[config.mk]
export PLATFORM = asap7
export DESIGN_NAME = ber_test_ctrl
export DESIGN_NICKNAME = d
export VERILOG_FILES = /design/src/rtl/ber_test_ctrl.sv
export SDC_FILE = /design/constraint.sdc
export NUM_CORES = 1
export LEC_CHECK = 0
export BUFFER_PORTS_ARGS = -buffer_cell BUFx3_ASAP7_75t_R
export CELL_PAD_IN_SITES_DETAIL_PLACEMENT = 0
export CELL_PAD_IN_SITES_GLOBAL_PLACEMENT = 1
export CORE_MARGIN = 2.5
export CORE_UTILIZATION = 46
export CORNER = BC
export DETAILED_ROUTE_END_ITERATION = 10
export HOLD_SLACK_MARGIN = 12.0
export PLACE_DENSITY = 0.8
export SYNTH_ARGS = -nofsm -noshare
export SYNTH_HDL_FRONTEND = slang
export SYNTH_SLANG_ARGS = --single-unit
[constraint.sdc]
# times in ps, capacitances in fF
create_clock -name clk -period 510 [get_ports clk]
set_input_delay 0 -clock clk [delete_from_list [all_inputs] [get_ports clk]]
set_output_delay 0 -clock clk [all_outputs]
set_load 5 [all_outputs]
[src/rtl/ber_test_ctrl.sv]
`default_nettype none
// ============================================================================
// Module   : ber_test_ctrl
// Brief    : BER tester sequencer. Resets and enables the PRBS generator,
//            waits for checker lock, then measures a programmed number of
//            words while accumulating a saturating bit-error count.
//            Optional pause input is built when BER_CTRL_PAUSE_EN is defined.
// Revision : 1.0 - initial release
// ============================================================================
module ber_test_ctrl #(
  parameter int INIT_CYCLES  = 4,     // generator reset hold after start (>=1)
  parameter int LOCK_TIMEOUT = 1024,  // SYNC cycles allowed before timeout (>=1)
  parameter int CNT_W        = 32     // counter width (>=4)
) (
  input  logic             clk,
  input  logic             reset,
  input  logic             start,
  input  logic             abort,
  input  logic [CNT_W-1:0] test_len,
  output logic             gen_reset,
  output logic             gen_en,
  input  logic             chk_locked,
  input  logic             err_valid,
  input  logic [3:0]       err_bits,
`ifdef BER_CTRL_PAUSE_EN
  input  logic             pause,
`endif
  output logic             busy,
  output logic             done,
  output logic             timeout,
  output logic [CNT_W-1:0] word_cnt,
  output logic [CNT_W-1:0] err_cnt,
  output logic             err_sat
);

  // Shared cycle counter covers both the INIT hold and the SYNC timeout.
  localparam int c_cyc_max = (INIT_CYCLES > LOCK_TIMEOUT) ? INIT_CYCLES : LOCK_TIMEOUT;
  localparam int c_cyc_w   = (c_cyc_max > 1) ? $clog2(c_cyc_max + 1) : 1;

  localparam logic [c_cyc_w-1:0] c_init_load = c_cyc_w'(INIT_CYCLES - 1);
  localparam logic [c_cyc_w-1:0] c_lock_load = c_cyc_w'(LOCK_TIMEOUT - 1);
  localparam logic [c_cyc_w-1:0] c_cyc_one   = c_cyc_w'(1);
  localparam logic [CNT_W-1:0]   c_cnt_one   = CNT_W'(1);

  localparam logic [2:0] c_st_idle = 3'd0;
  localparam logic [2:0] c_st_init = 3'd1;
  localparam logic [2:0] c_st_sync = 3'd2;
  localparam logic [2:0] c_st_run  = 3'd3;
  localparam logic [2:0] c_st_done = 3'd4;

  logic [2:0]         r_state;
  logic [2:0]         w_state_nxt;
  logic [c_cyc_w-1:0] r_cyc_cnt;
  logic [CNT_W-1:0]   r_len;
  logic [CNT_W-1:0]   r_word_cnt;
  logic [CNT_W-1:0]   r_err_cnt;
  logic               r_err_sat;
  logic               r_timeout;
  logic               r_gen_reset;
  logic               r_gen_en;
  logic               r_busy;
  logic               r_done;

  logic               w_pause;
  logic               w_start_acc;
  logic               w_sync_to;
  logic               w_word_inc;
  logic [CNT_W-1:0]   w_word_nxt;
  logic [3:0]         w_err_clamp;
  logic [CNT_W:0]     w_err_sum;
  logic               w_gen_reset_nxt;
  logic               w_gen_en_nxt;
  logic               w_busy_nxt;
  logic               w_done_nxt;

`ifdef BER_CTRL_PAUSE_EN
  assign w_pause = pause;
`else
  assign w_pause = 1'b0;
`endif

  // A word never carries more than 8 bit errors; larger reports are clamped.
  assign w_err_clamp = (err_bits > 4'd8) ? 4'd8 : err_bits;
  assign w_err_sum   = {1'b0, r_err_cnt} + {{(CNT_W-3){1'b0}}, w_err_clamp};
  assign w_word_nxt  = r_word_cnt + c_cnt_one;

  // State register plus outputs registered from the next-state decode.
  always_ff @(posedge clk) begin
    if (reset) begin
      r_state     <= c_st_idle;
      r_gen_reset <= 1'b1;
      r_gen_en    <= 1'b0;
      r_busy      <= 1'b0;
      r_done      <= 1'b0;
    end else begin
      r_state     <= w_state_nxt;
      r_gen_reset <= w_gen_reset_nxt;
      r_gen_en    <= w_gen_en_nxt;
      r_busy      <= w_busy_nxt;
      r_done      <= w_done_nxt;
    end
  end

  // Next-state decode; abort overrides everything, including start.
  always_comb begin
    w_state_nxt = r_state;
    w_start_acc = 1'b0;
    w_sync_to   = 1'b0;
    w_word_inc  = 1'b0;
    if (abort) begin
      w_state_nxt = c_st_idle;
    end else begin
      case (r_state)
        c_st_idle, c_st_done: begin
          if (start) begin
            w_state_nxt = c_st_init;
            w_start_acc = 1'b1;
          end
        end
        c_st_init: begin
          if (r_cyc_cnt == '0) begin
            w_state_nxt = c_st_sync;
          end
        end
        c_st_sync: begin
          // Lock seen on the final timeout cycle still counts as lock.
          if (chk_locked) begin
            w_state_nxt = c_st_run;
          end else if (!w_pause && (r_cyc_cnt == '0)) begin
            w_state_nxt = c_st_idle;
            w_sync_to   = 1'b1;
          end
        end
        c_st_run: begin
          if (err_valid && !w_pause) begin
            w_word_inc = 1'b1;
            if (w_word_nxt == r_len) begin
              w_state_nxt = c_st_done;
            end
          end
        end
        default: begin
          w_state_nxt = c_st_idle;
        end
      endcase
    end
  end

  // Output decode from the next state so outputs move with the transition.
  always_comb begin
    w_gen_reset_nxt = 1'b1;
    w_gen_en_nxt    = 1'b0;
    w_busy_nxt      = 1'b0;
    w_done_nxt      = 1'b0;
    case (w_state_nxt)
      c_st_init: begin
        w_busy_nxt = 1'b1;
      end
      c_st_sync, c_st_run: begin
        w_gen_reset_nxt = 1'b0;
        w_gen_en_nxt    = !w_pause;
        w_busy_nxt      = 1'b1;
      end
      c_st_done: begin
        // Generator is neither reset nor clocked, so its state is held.
        w_gen_reset_nxt = 1'b0;
        w_done_nxt      = 1'b1;
      end
      default: begin
        w_gen_reset_nxt = 1'b1;
      end
    endcase
  end

  // Cycle counter: INIT hold length, then SYNC lock-wait budget.
  always_ff @(posedge clk) begin
    if (reset) begin
      r_cyc_cnt <= '0;
    end else if (w_start_acc) begin
      r_cyc_cnt <= c_init_load;
    end else if (r_state == c_st_init) begin
      r_cyc_cnt <= (r_cyc_cnt == '0) ? c_lock_load : (r_cyc_cnt - c_cyc_one);
    end else if ((r_state == c_st_sync) && !w_pause && (r_cyc_cnt != '0)) begin
      r_cyc_cnt <= r_cyc_cnt - c_cyc_one;
    end
  end

  // Measurement counters and sticky flags; abort leaves them untouched.
  always_ff @(posedge clk) begin
    if (reset) begin
      r_len      <= c_cnt_one;
      r_word_cnt <= '0;
      r_err_cnt  <= '0;
      r_err_sat  <= 1'b0;
      r_timeout  <= 1'b0;
    end else if (w_start_acc) begin
      r_len      <= (test_len == '0) ? c_cnt_one : test_len;
      r_word_cnt <= '0;
      r_err_cnt  <= '0;
      r_err_sat  <= 1'b0;
      r_timeout  <= 1'b0;
    end else begin
      if (w_sync_to) begin
        r_timeout <= 1'b1;
      end
      if (w_word_inc) begin
        r_word_cnt <= w_word_nxt;
        if (w_err_sum[CNT_W] || (&w_err_sum[CNT_W-1:0])) begin
          r_err_cnt <= '1;
          r_err_sat <= 1'b1;
        end else begin
          r_err_cnt <= w_err_sum[CNT_W-1:0];
        end
      end
    end
  end

  assign gen_reset = r_gen_reset;
  assign gen_en    = r_gen_en;
  assign busy      = r_busy;
  assign done      = r_done;
  assign timeout   = r_timeout;
  assign word_cnt  = r_word_cnt;
  assign err_cnt   = r_err_cnt;
  assign err_sat   = r_err_sat;

endmodule
`default_nettype wire
==> results of run 1 <==
## metal layers
layer	GRT usage, %	vias to the layer above
M7	0	-
M6	0	0
M2	16.7	4455
M4	3.10	89
M3	16.6	449
M1	-	3238
M5	2.27	2
## Yosys cell counts, types with 2 or more instances
cell / count
OR2x2: 26
AOI221x1: 12
NOR2x1: 26
BUFx3: 5
NOR3x1: 2
DFFHQNx1: 114
AND3x1: 45
OA211x2: 47
OA21x2: 29
BUFx2: 38
NAND3x1: 3
BUFx4f: 3
OR3x1: 42
AND5x1: 3
AO221x1: 3
AND2x2: 20
AO21x1: 21
OR5x1: 24
AOI211x1: 11
NAND2x1: 65
INVx1: 95
OAI21x1: 11
OR4x1: 24
AND4x1: 10
AO32x1: 2
AOI21x1: 10
XNOR2x2: 49
OR3x2: 2
OA221x2: 3
XOR2x2: 12
OA22x2: 2
## worst max-delay path, cell delays in order (launching register included)
cell	delay (ps)
DFFHQNx1	43
INVx1	16
AND3x1	28
FAx1	26
MAJx2	29
OA22x2	34
OR4x1	45
OA21x2	23
OR3x1	20
OR5x1	34
AO21x1	31
BUFx3	36
AND3x1	20
BUFx2	14
AOI211x1	9
## cell type report
type                            count  area [um^2]
Fill cell                        1060         80.8
Multi-Input combinational cell    511         56.9
Sequential cell                   114         33.2
Timing Repair Buffer              312         24.4
Clock buffer                       28         5.19
Inverter                           95         4.16
Tap cell                          106         3.09
Clock inverter                      1       0.0729
## cells by family after synthesis
kind of cell / Yosys count / share of synthesized area (%)
adders and majority gates: 2 / 0.342
AOI/OAI and AO/OA: 155 / 19.8
DFF: 114 / 33.9
and+or+nand+nor: 293 / 27.9
xor gates and xnor gates: 61 / 9.99
buffers and inverters: 142 / 8.02
## registers in the layout, summed over array words and instances, names as in the netlist
name,flops
r_len,32
err_sat,1
r_cyc_cnt,11
word_cnt,32
timeout,1
gen_reset,1
busy,1
r_state,3
err_cnt,32
## placed cells by master, fill, tap and decap left out, types with 5 or more instances in the layout
master / n
BUFx3: 116
OA21x2: 29
XOR2x2: 12
DFFHQNx1: 114
BUFx2: 197
INVx1: 95
AND4x1: 10
AND2x2: 20
OA211x2: 47
OR3x1: 41
AOI211x1: 11
AND3x1: 45
AOI221x1: 12
XNOR2x2: 49
BUFx10: 16
NOR2x1: 26
OR5x1: 24
BUFx4f: 5
OR4x1: 24
AO21x1: 21
BUFx12: 5
OAI21x1: 11
AOI21x1: 10
NAND2x1: 65
OR2x2: 26
## power by group
group          internal, mW  switching [mW]  total (mW)  leakage, nW
registers             0.353          0.0114       0.364         18.6
logic                0.0804          0.0498       0.130         61.5
clock network         0.277           0.141       0.418         4.88
total                 0.710           0.202       0.913         85.0
## stage by stage
| stage | power (mW) | std cells | hold WS, ps | worst slack, ps |
|---|---|---|---|---|
| after global routing | 0.931 | 1167 | 15.5 | 68.0 |
| after CTS | 0.912 | 1167 | 14.2 | 85.5 |
| after detailed placement | 0.467 | 942 | 11.8 | 97.4 |
| after global placement | 0.466 | 942 | 10.9 | 103 |
| after floorplan | 0.448 | 767 | 7.03 | 112 |
| final | 0.913 | 1167 | 16.7 | 78.8 |
## worst paths after layout
path,cells past startpoint,slack (ps),end
worst max-delay path,14,79,err_cnt[1]
worst min-delay path,8,17,r_state[2]
worst max register to register,14,79,err_cnt[1]
worst min register to register,1,42,err_cnt[1]
## what timing repair did
item / in CTS / in global routing
hold endpoints to repair: 48 / 0
resized for setup: 0 / 0
hold buffers: 196 / 0
setup endpoints to repair: 0 / 0
==> metrics.yaml, run 1 <==
synth:
  synthTopCellsByArea: "DFFHQNx1 (34%), XNOR2x2 (8.0%), NAND2x1 (5.8%)"
  yosys_warnings: 1
  synth_top_area_share_pct: 33.9
  syn_nets: 810
  ys_seq_elements: 114
  avgSynthCellArea_um2: 0.128
  ys_seq_area_share_pct: 33.9
  ys_types: 39
  async_flop_share_pct: 0
  netlist_instances: 767
  yosysTopAreaCell: "DFFHQNx1"
  synth_ff_type: "DFFHQNx1"
  synthesis.area_um2: 97.9
route:
  dr.pass1.iters: 4
  ant_nets: 0
  dr_wl_m4_um: 234
  wl_m2_um: 957
  wl_um: 2570
  drtIter0Drc: 159
  viasPerCell: 7.05
  routedWlPerCell_um: 2.20
  drc: 0
  wl_m3_um: 1280
  vias: 8233
pwr:
  ir_drop_uv: 2820
  p_leak_nw: 85.0
  power_density_nw_per_um2: 7180
floorplanning:
  initial_core_util_pct: 47.1
  dieArea_um2: 384
  die_w_um: 19.6
  rows: 53
  fp.coreArea_um2: 208
  dieHeight_um: 19.6
  io-pin-count: 112
timing:
  finalCritPeriodShare_pct: 84.5
  clock_skew_ps: 4.40
  worst_pin_slew_ps: 217
  rsz0062_at_grt: "no"
  slew_headroom_pct: 32.2
  timing.fmax_mhz: 2320
  final_max_slew_viol_count: 0
  setup-violations-final: 0
  setup-tns-final_ps: 0
  post-route-min-period_ps: 431
  hold_viol: 0
clock_tree:
  path_clk_slew_ps: 11
  cts_setup_buffers: 0
  cts_inserted_buffers: 17
  insertion_delay_ps: 62
  cts_sinks: 114
  root_buffer: "BUFx4"
  cts_tree: "built"
  cts_buffer_depth: 2
  htreeDepth: 4
global_route:
  grt_pass1_vias: 7865
  grt_max_degree: 67
  grt_pass1_wl_um: 4020
  overflow: 0
  track_usage_pct: 7.97
finish:
  fin_util_pct: 61.1
  n_antenna_cell: 0
  drive_gt1_share_pct: 50.4
  postLayoutCellArea_um2: 127
  fin_nets: 1094
  syn2layout_area_growth_pct: 29.7
placed_design:
  numPortBuffers: 111
  dp_hpwl_um: 1730
  gp_congestion: 0.588
  placed_cell_area_um2: 107
hold_path:
  min_path_type: "input port to flip-flop"
  worstHoldStart: "start"
worst_setup_path:
  path_max_fanout: 21
  startpoint: "err_cnt[0]"
  worstPathRequired_ps: 558
  crit_type: "flip-flop to flip-flop"
  end_kind: "flip-flop"
  critPathArrivalTime_ps: 479
  timing.rr.start: "err_cnt[0]"
  crit_path_start_kind: "flip-flop"
run_status:
  status: "finished, final reports clean"
job:
  drv_cap: 0
(Power assumes the default switching activity.)
==> inputs of run 2 (changes only) <==
--- a/config.mk
+++ b/config.mk
@@ -9,11 +9,11 @@
 export CELL_PAD_IN_SITES_DETAIL_PLACEMENT = 0
 export CELL_PAD_IN_SITES_GLOBAL_PLACEMENT = 1
 export CORE_MARGIN = 2.5
-export CORE_UTILIZATION = 46
+export CORE_UTILIZATION = 41
 export CORNER = BC
 export DETAILED_ROUTE_END_ITERATION = 10
 export HOLD_SLACK_MARGIN = 12.0
-export PLACE_DENSITY = 0.8
+export PLACE_DENSITY = 0.75
 export SYNTH_ARGS = -nofsm -noshare
 export SYNTH_HDL_FRONTEND = slang
 export SYNTH_SLANG_ARGS = --single-unit
==> constraint.sdc (replaced) <==
# times in ps, capacitances in fF
create_clock -name clk -period 350 [get_ports clk]
set_input_delay 0 -clock clk [delete_from_list [all_inputs] [get_ports clk]]
set_output_delay 0 -clock clk [all_outputs]
set_load 5 [all_outputs]
==> metrics.yaml, run 2 (same netlist as run 1, synthesis figures left out) <==
floorplanning:
  initial_core_util_pct: 42.1  # was 47.1%
  io-pin-count: 112  # unchanged
  die_w_um: 20.5  # was 19.6 um
  fp.coreArea_um2: 233  # was 208 um^2
  dieHeight_um: 20.5  # was 19.6 um
  dieArea_um2: 418  # was 384 um^2
  rows: 56  # was 53
placed_design:
  gp_congestion: 0.551  # was 0.588
  placed_cell_area_um2: 114  # was 107 um^2
  dp_hpwl_um: 1880  # was 1730 um
  dp.cells: 1015  # was 942
  numPortBuffers: 111  # unchanged
clock_tree:
  cts_sinks: 114  # unchanged
  cts_tree: "built"  # unchanged
  root_buffer: "BUFx4"  # unchanged
  insertion_delay_ps: 64  # was 62 ps
  cts_inserted_buffers: 17  # unchanged
  cts_buffer_depth: 2  # unchanged
  htreeDepth: 4  # unchanged
  path_clk_slew_ps: 11  # about the same
timing:
  post-route-min-period_ps: 362  # was 431 ps
  hold_ws_ps: 15.6  # was 16.7 ps
  timing.fmax_mhz: 2760  # was 2320 MHz
  slew_headroom_pct: 46.2  # was 32.2%
  finalCritPeriodShare_pct: 103  # was 84.5%
  clock_skew_ps: 6.14  # was 4.40 ps
  final_max_slew_viol_count: 0  # unchanged
  setup_slack_ps: -12.0  # was 78.8 ps
  rsz0062_at_grt: "yes"  # was no
  setup-violations-final: 30  # was 0
  hold_viol: 0  # unchanged
  worst_pin_slew_ps: 172  # was 217 ps
finish:
  fin_util_pct: 58.1  # was 61.1%
  finalNonFillerCells: 1246  # was 1167
  n_antenna_cell: 0  # unchanged
  final_common_cell: "BUFx2"  # unchanged
  postLayoutCellArea_um2: 135  # was 127 um^2
  final_cell_mix: "BUFx2 (198), BUFx3 (179), DFFHQNx1 (114)"  # was BUFx2 (197), BUFx3 (116), DFFHQNx1 (114)
  syn2layout_area_growth_pct: 38.0  # was 29.7%
  drive_gt1_share_pct: 54.1  # was 50.4%
  fin_nets: 1164  # was 1094
global_route:
  overflow: 0  # unchanged
  grt_pass1_vias: 8217  # was 7865
  track_usage_pct: 7.64  # was 7.97%
  grt_max_degree: 67  # unchanged
  grt_pass1_wl_um: 4130  # was 4020 um
route:
  drtIter0Drc: 235  # was 159
  vias: 8604  # was 8233
  dr.pass1.iters: 4  # unchanged
  wl_um: 2670  # was 2570 um
  routedWlPerCell_um: 2.14  # was 2.20 um
  viasPerCell: 6.91  # was 7.05
  ant_nets: 0  # unchanged
  drc: 0  # unchanged
run_status:
  violations: "negative setup slack"
  status: "complete, but fails checks"  # was finished, final reports clean
job:
  drv_cap: 0  # unchanged
pwr:
  fin_total_pwr_mw: 1.43  # was 0.913 mW
  power_density_nw_per_um2: 10600  # was 7180 nW/um^2
  p_leak_nw: 97.7  # was 85.0 nW
  ir_drop_uv: 5950  # was 2820 uV
worst_setup_path:
  worstPathRequired_ps: 399  # was 558 ps
  path_max_fanout: 7  # was 21
  crit_type: "flip-flop to flip-flop"  # unchanged
  crit_path_start_kind: "flip-flop"  # unchanged
  critPathArrivalTime_ps: 411  # was 479 ps
  path_common_cell: "OR5x1"  # was AND3x1
  cp_slowest_stage_delay_ps: 42  # was 45 ps
  path_delay_family: "simple AND/OR/NAND/NOR gates"  # unchanged
  slowest_stage: "DFFHQNx1"  # was OR4x1
  end_kind: "flip-flop"  # unchanged
  path_buf_inv: 4  # was 3
  crit_chain: "INVx2, AND3x4, FAx1, BUFx3, BUFx3, XNOR2x2, XNOR2x2, OR5x1, OR5x1, OR5x1, AO21x2, BUFx6f, AO21x1, AOI221x1"  # was INVx1, AND3x1, FAx1, MAJx2, OA22x2, OR4x1, OA21x2, OR3x1, OR5x1, AO21x1, BUFx3, AND3x1, BUFx2, AOI211x1
hold_path:
  min_path_type: "input port to flip-flop"  # unchanged
==> run 2: power breakdown <==
| part | leakage (nW) | internal, mW | total, mW | switching (mW) |
|---|---|---|---|---|
| Combinational | 73.1 | 0.118 | 0.191 | 0.0730 |
| Sequential | 18.6 | 0.513 | 0.530 | 0.0165 |
| Clock | 5.94 | 0.489 | 0.710 | 0.221 |
| Total | 97.7 | 1.12 | 1.43 | 0.311 |
==> run 2: cell type report <==
cell class / instances / area, um^2
Inverter: 95 / 4.17
Timing Repair Buffer: 381 / 30.9
Clock inverter: 3 / 0.219
Tap cell: 112 / 3.27
Clock buffer: 29 / 6.07
Multi-Input combinational cell: 512 / 57.3
Fill cell: 1130 / 97.6
Sequential cell: 114 / 33.2
==> run 2: layer usage <==
layer,vias to the layer above,track usage [%],wire length (um)
M1,3384,-,-
M2,4612,15.8,966
M3,520,15.6,1290
M4,88,2.84,265
M5,0,2.89,145
M6,0,0,0
M7,-,0,0
==> run 2: what timing repair did <==
item | in CTS | in global routing
gates resized for setup | 6 | 7
pin swaps | 6 | 13
setup buffers | 1 | 2
cloned | 1 | 0
hold endpoints to repair | 48 | 0
setup endpoints to repair | 32 | 32
hold buffers | 195 | 0
==> run 2: per-stage QoR <==
stage	setup TNS, ps	worst slack [ps]
global route	-366	-16.0
finish	-257	-12.0
floorplan	-406	-17.0
global placement	-208	-11.6
detailed placement	-362	-16.1
CTS	-32.1	-4.58
==> run 2: final timing paths <==
check / cells after the start / start / slack [ps] / to
min reg2reg: 2 / r_cyc_cnt[10] / 42 / r_cyc_cnt[10]
max reg2reg: 14 / err_cnt[0] / -12 / err_cnt[14]
max: 14 / err_cnt[0] / -12 / err_cnt[14]
min: 8 / start / 16 / r_state[2]
==> run 2: worst reg2reg max path, delay by kind of cell (launching register included) <==
kind,cells,stage delay [ps]
XOR/XNOR,2,46
AND/OR/NAND/NOR,4,111
adder cells (fa/ha/maj),1,28
flip-flops,1,42
AO/OA/AOI/OAI,3,58
buffers and inverters,4,64
==> inputs of run 3 (changes only) <==
--- a/config.mk
+++ b/config.mk
@@ -9,11 +9,12 @@
 export CELL_PAD_IN_SITES_DETAIL_PLACEMENT = 0
 export CELL_PAD_IN_SITES_GLOBAL_PLACEMENT = 1
 export CORE_MARGIN = 2.5
-export CORE_UTILIZATION = 41
+export CORE_UTILIZATION = 42
 export CORNER = BC
+export CTS_BUF_LIST = BUFx4_ASAP7_75t_R BUFx8_ASAP7_75t_R
 export DETAILED_ROUTE_END_ITERATION = 10
 export HOLD_SLACK_MARGIN = 12.0
-export PLACE_DENSITY = 0.75
+export PLACE_DENSITY = 0.77
 export SYNTH_ARGS = -nofsm -noshare
 export SYNTH_HDL_FRONTEND = slang
 export SYNTH_SLANG_ARGS = --single-unit
==> metrics.yaml, run 3 (same netlist as run 1, synthesis figures left out) <==
global_route:
  track_usage_pct: 7.75  # was 7.64%
  overflow: 0  # unchanged
  grt_pass1_wl_um: 4140  # was 4130 um
  grt_pass1_vias: 8200  # was 8217
  grt_max_degree: 65  # was 67
timing:
  setup_slack_ps: -5.80  # was -12.0 ps
  slew_headroom_pct: 50.9  # was 46.2%
  final_max_slew_viol_count: 0  # unchanged
  finalCritPeriodShare_pct: 102  # was 103%
  hold_viol: 0  # unchanged
  worst_pin_slew_ps: 157  # was 172 ps
  timing.fmax_mhz: 2810  # was 2760 MHz
  clock_skew_ps: 4.55  # was 6.14 ps
  setup-violations-final: 28  # was 30
  rsz0062_at_grt: "yes"  # unchanged
  setup-tns-final_ps: -83.6  # was -257 ps
  post-route-min-period_ps: 356  # was 362 ps
  hold_ws_ps: 14.3  # was 15.6 ps
finish:
  final_common_cell: "BUFx2"  # unchanged
  n_antenna_cell: 0  # unchanged
  drive_gt1_share_pct: 53.5  # was 54.1%
  final_cell_mix: "BUFx2 (192), BUFx3 (174), DFFHQNx1 (114)"  # was BUFx2 (198), BUFx3 (179), DFFHQNx1 (114)
  syn2layout_area_growth_pct: 34.6  # was 38.0%
  postLayoutCellArea_um2: 132  # was 135 um^2
  regArea_um2: 33.2  # unchanged
  multiInputGateArea_um2: 57.2  # was 57.3 um^2
  fill_cells: 1162  # was 1130
  fin_nets: 1153  # was 1164
route:
  wl_m2_um: 944  # was 966 um
  dr_wl_m4_um: 268  # was 265 um
  viasPerCell: 6.93  # was 6.91
  wl_m3_um: 1290  # about the same
  wl_um: 2660  # was 2670 um
  drc: 0  # unchanged
  dr.pass1.iters: 4  # unchanged
  drtIter0Drc: 209  # was 235
  ant_nets: 0  # unchanged
  routedWlPerCell_um: 2.16  # was 2.14 um
  vias: 8544  # was 8604
floorplanning:
  dieArea_um2: 411  # was 418 um^2
  rows: 55  # was 56
  initial_core_util_pct: 43.3  # was 42.1%
  io-pin-count: 112  # unchanged
  dieHeight_um: 20.3  # was 20.5 um
  fp.coreArea_um2: 226  # was 233 um^2
  die_w_um: 20.3  # was 20.5 um
pwr:
  power_density_nw_per_um2: 9090  # was 10600 nW/um^2
  p_leak_nw: 93.3  # was 97.7 nW
  ir_drop_uv: 4090  # was 5950 uV
clock_tree:
  root_buffer: "BUFx4"  # unchanged
  path_clk_slew_ps: 11  # about the same
  cts_tree: "built"  # unchanged
  cts_sinks: 114  # unchanged
  htreeDepth: 4  # unchanged
  cts_buffer_depth: 2  # unchanged
  cts_inserted_buffers: 17  # unchanged
  insertion_delay_ps: 58  # was 64 ps
hold_path:
  worstHoldStart: "test_len[14]"  # was start
  min_path_cells: 6  # was 8
  min_path_type: "input port to flip-flop"  # unchanged
  holdPathEnd: "r_len[14]"  # was r_state[2]
worst_setup_path:
  path_max_fanout: 10  # was 7
  worstPathRequired_ps: 394  # was 399 ps
  crit_type: "flip-flop to flip-flop"  # unchanged
  timing.rr.start: "err_cnt[0]"  # unchanged
  crit_path_start_kind: "flip-flop"  # unchanged
  reg2reg_to: "err_cnt[4]"  # was err_cnt[14]
  end_kind: "flip-flop"  # unchanged
  r2r_setup_slack_ps: -6  # was -12 ps
  rr_worst_depth: 12  # was 14
  critPathArrivalTime_ps: 400  # was 411 ps
placed_design:
  dp_hpwl_um: 1850  # was 1880 um
  gp_congestion: 0.572  # was 0.551
  placed_cell_area_um2: 113  # was 114 um^2
  numPortBuffers: 111  # unchanged
  pre_cts_ws_ps: -14.7  # was -16.1 ps
job:
  drv_cap: 0  # unchanged
run_status:
  status: "complete, but fails checks"  # unchanged
  violations: "negative setup slack"  # unchanged
run 3: worst max-delay path: stages (launching register included):
cell	delay [ps]
DFFHQNx1	41
INVx2	10
AND3x4	23
FAx1	21
MAJx2	28
OA22x2	24
OR5x1	33
OA211x2	26
OR5x1	33
OR5x1	26
AO21x2	26
AND2x2	31
AOI221x1	16
run 3: worst max path at each step:
stage / start / end / slack (ps) / cells after the start
6_report: err_cnt[0] / err_cnt[4] / -6 / 12
5_1_grt: err_cnt[0] / err_cnt[14] / -12 / 12
4_1_cts: err_cnt[0] / err_cnt[14] / -2 / 13
3_5_place_dp: err_cnt[0] / err_cnt[21] / -15 / 13
3_3_place_gp: err_cnt[0] / err_cnt[5] / -11 / 13
2_1_floorplan: err_cnt[0] / err_cnt[10] / -17 / 15
run 3: final cells by class:
| type | count | share of cell area (%) |
|---|---|---|
| multi-input combinational | 512 | 43.4 |
| tap | 110 | 2.43 |
| clock buffer | 21 | 2.68 |
| inverter | 95 | 3.16 |
| sequential | 114 | 25.2 |
| clock inverter | 11 | 0.553 |
| timing repair buffer | 370 | 22.6 |
run 3: timing repair:
action / 4_1_cts / 5_1_grt
pin swaps: 1 / 2
resized for setup: 3 / 1
setup buffers: 0 / 0
hold buffers: 188 / 4
cloned: 2 / 0
hold endpoints to repair: 46 / 4
endpoints found under the setup margin: 31 / 30
run 3: report_power, final:
part,switching (mW),internal (mW),leakage (nW)
clock network,0.208,0.271,3.50
logic,0.0733,0.117,71.1
registers,0.0164,0.513,18.6
run 3: routing by layer:
metal  global-route usage [%]  up-vias  part of all wire [%]
M5                       3.26        0                   5.9
M7                          0        -                     0
M2                       15.9     4584                    36
M6                          0        0                     0
M3                       15.8      495                    48
M1                          -     3362                     -
M4                       2.78      103                    10
run 3: through the flow:
step	utilization (%)	instances	power [mW]
after global routing	58.3	1233	1.23
after detailed placement	50.1	1007	0.681
final	58.3	1233	1.20
after floorplan	-	767	0.653
after global placement	50.1	1007	0.680
after CTS	58.1	1229	1.20
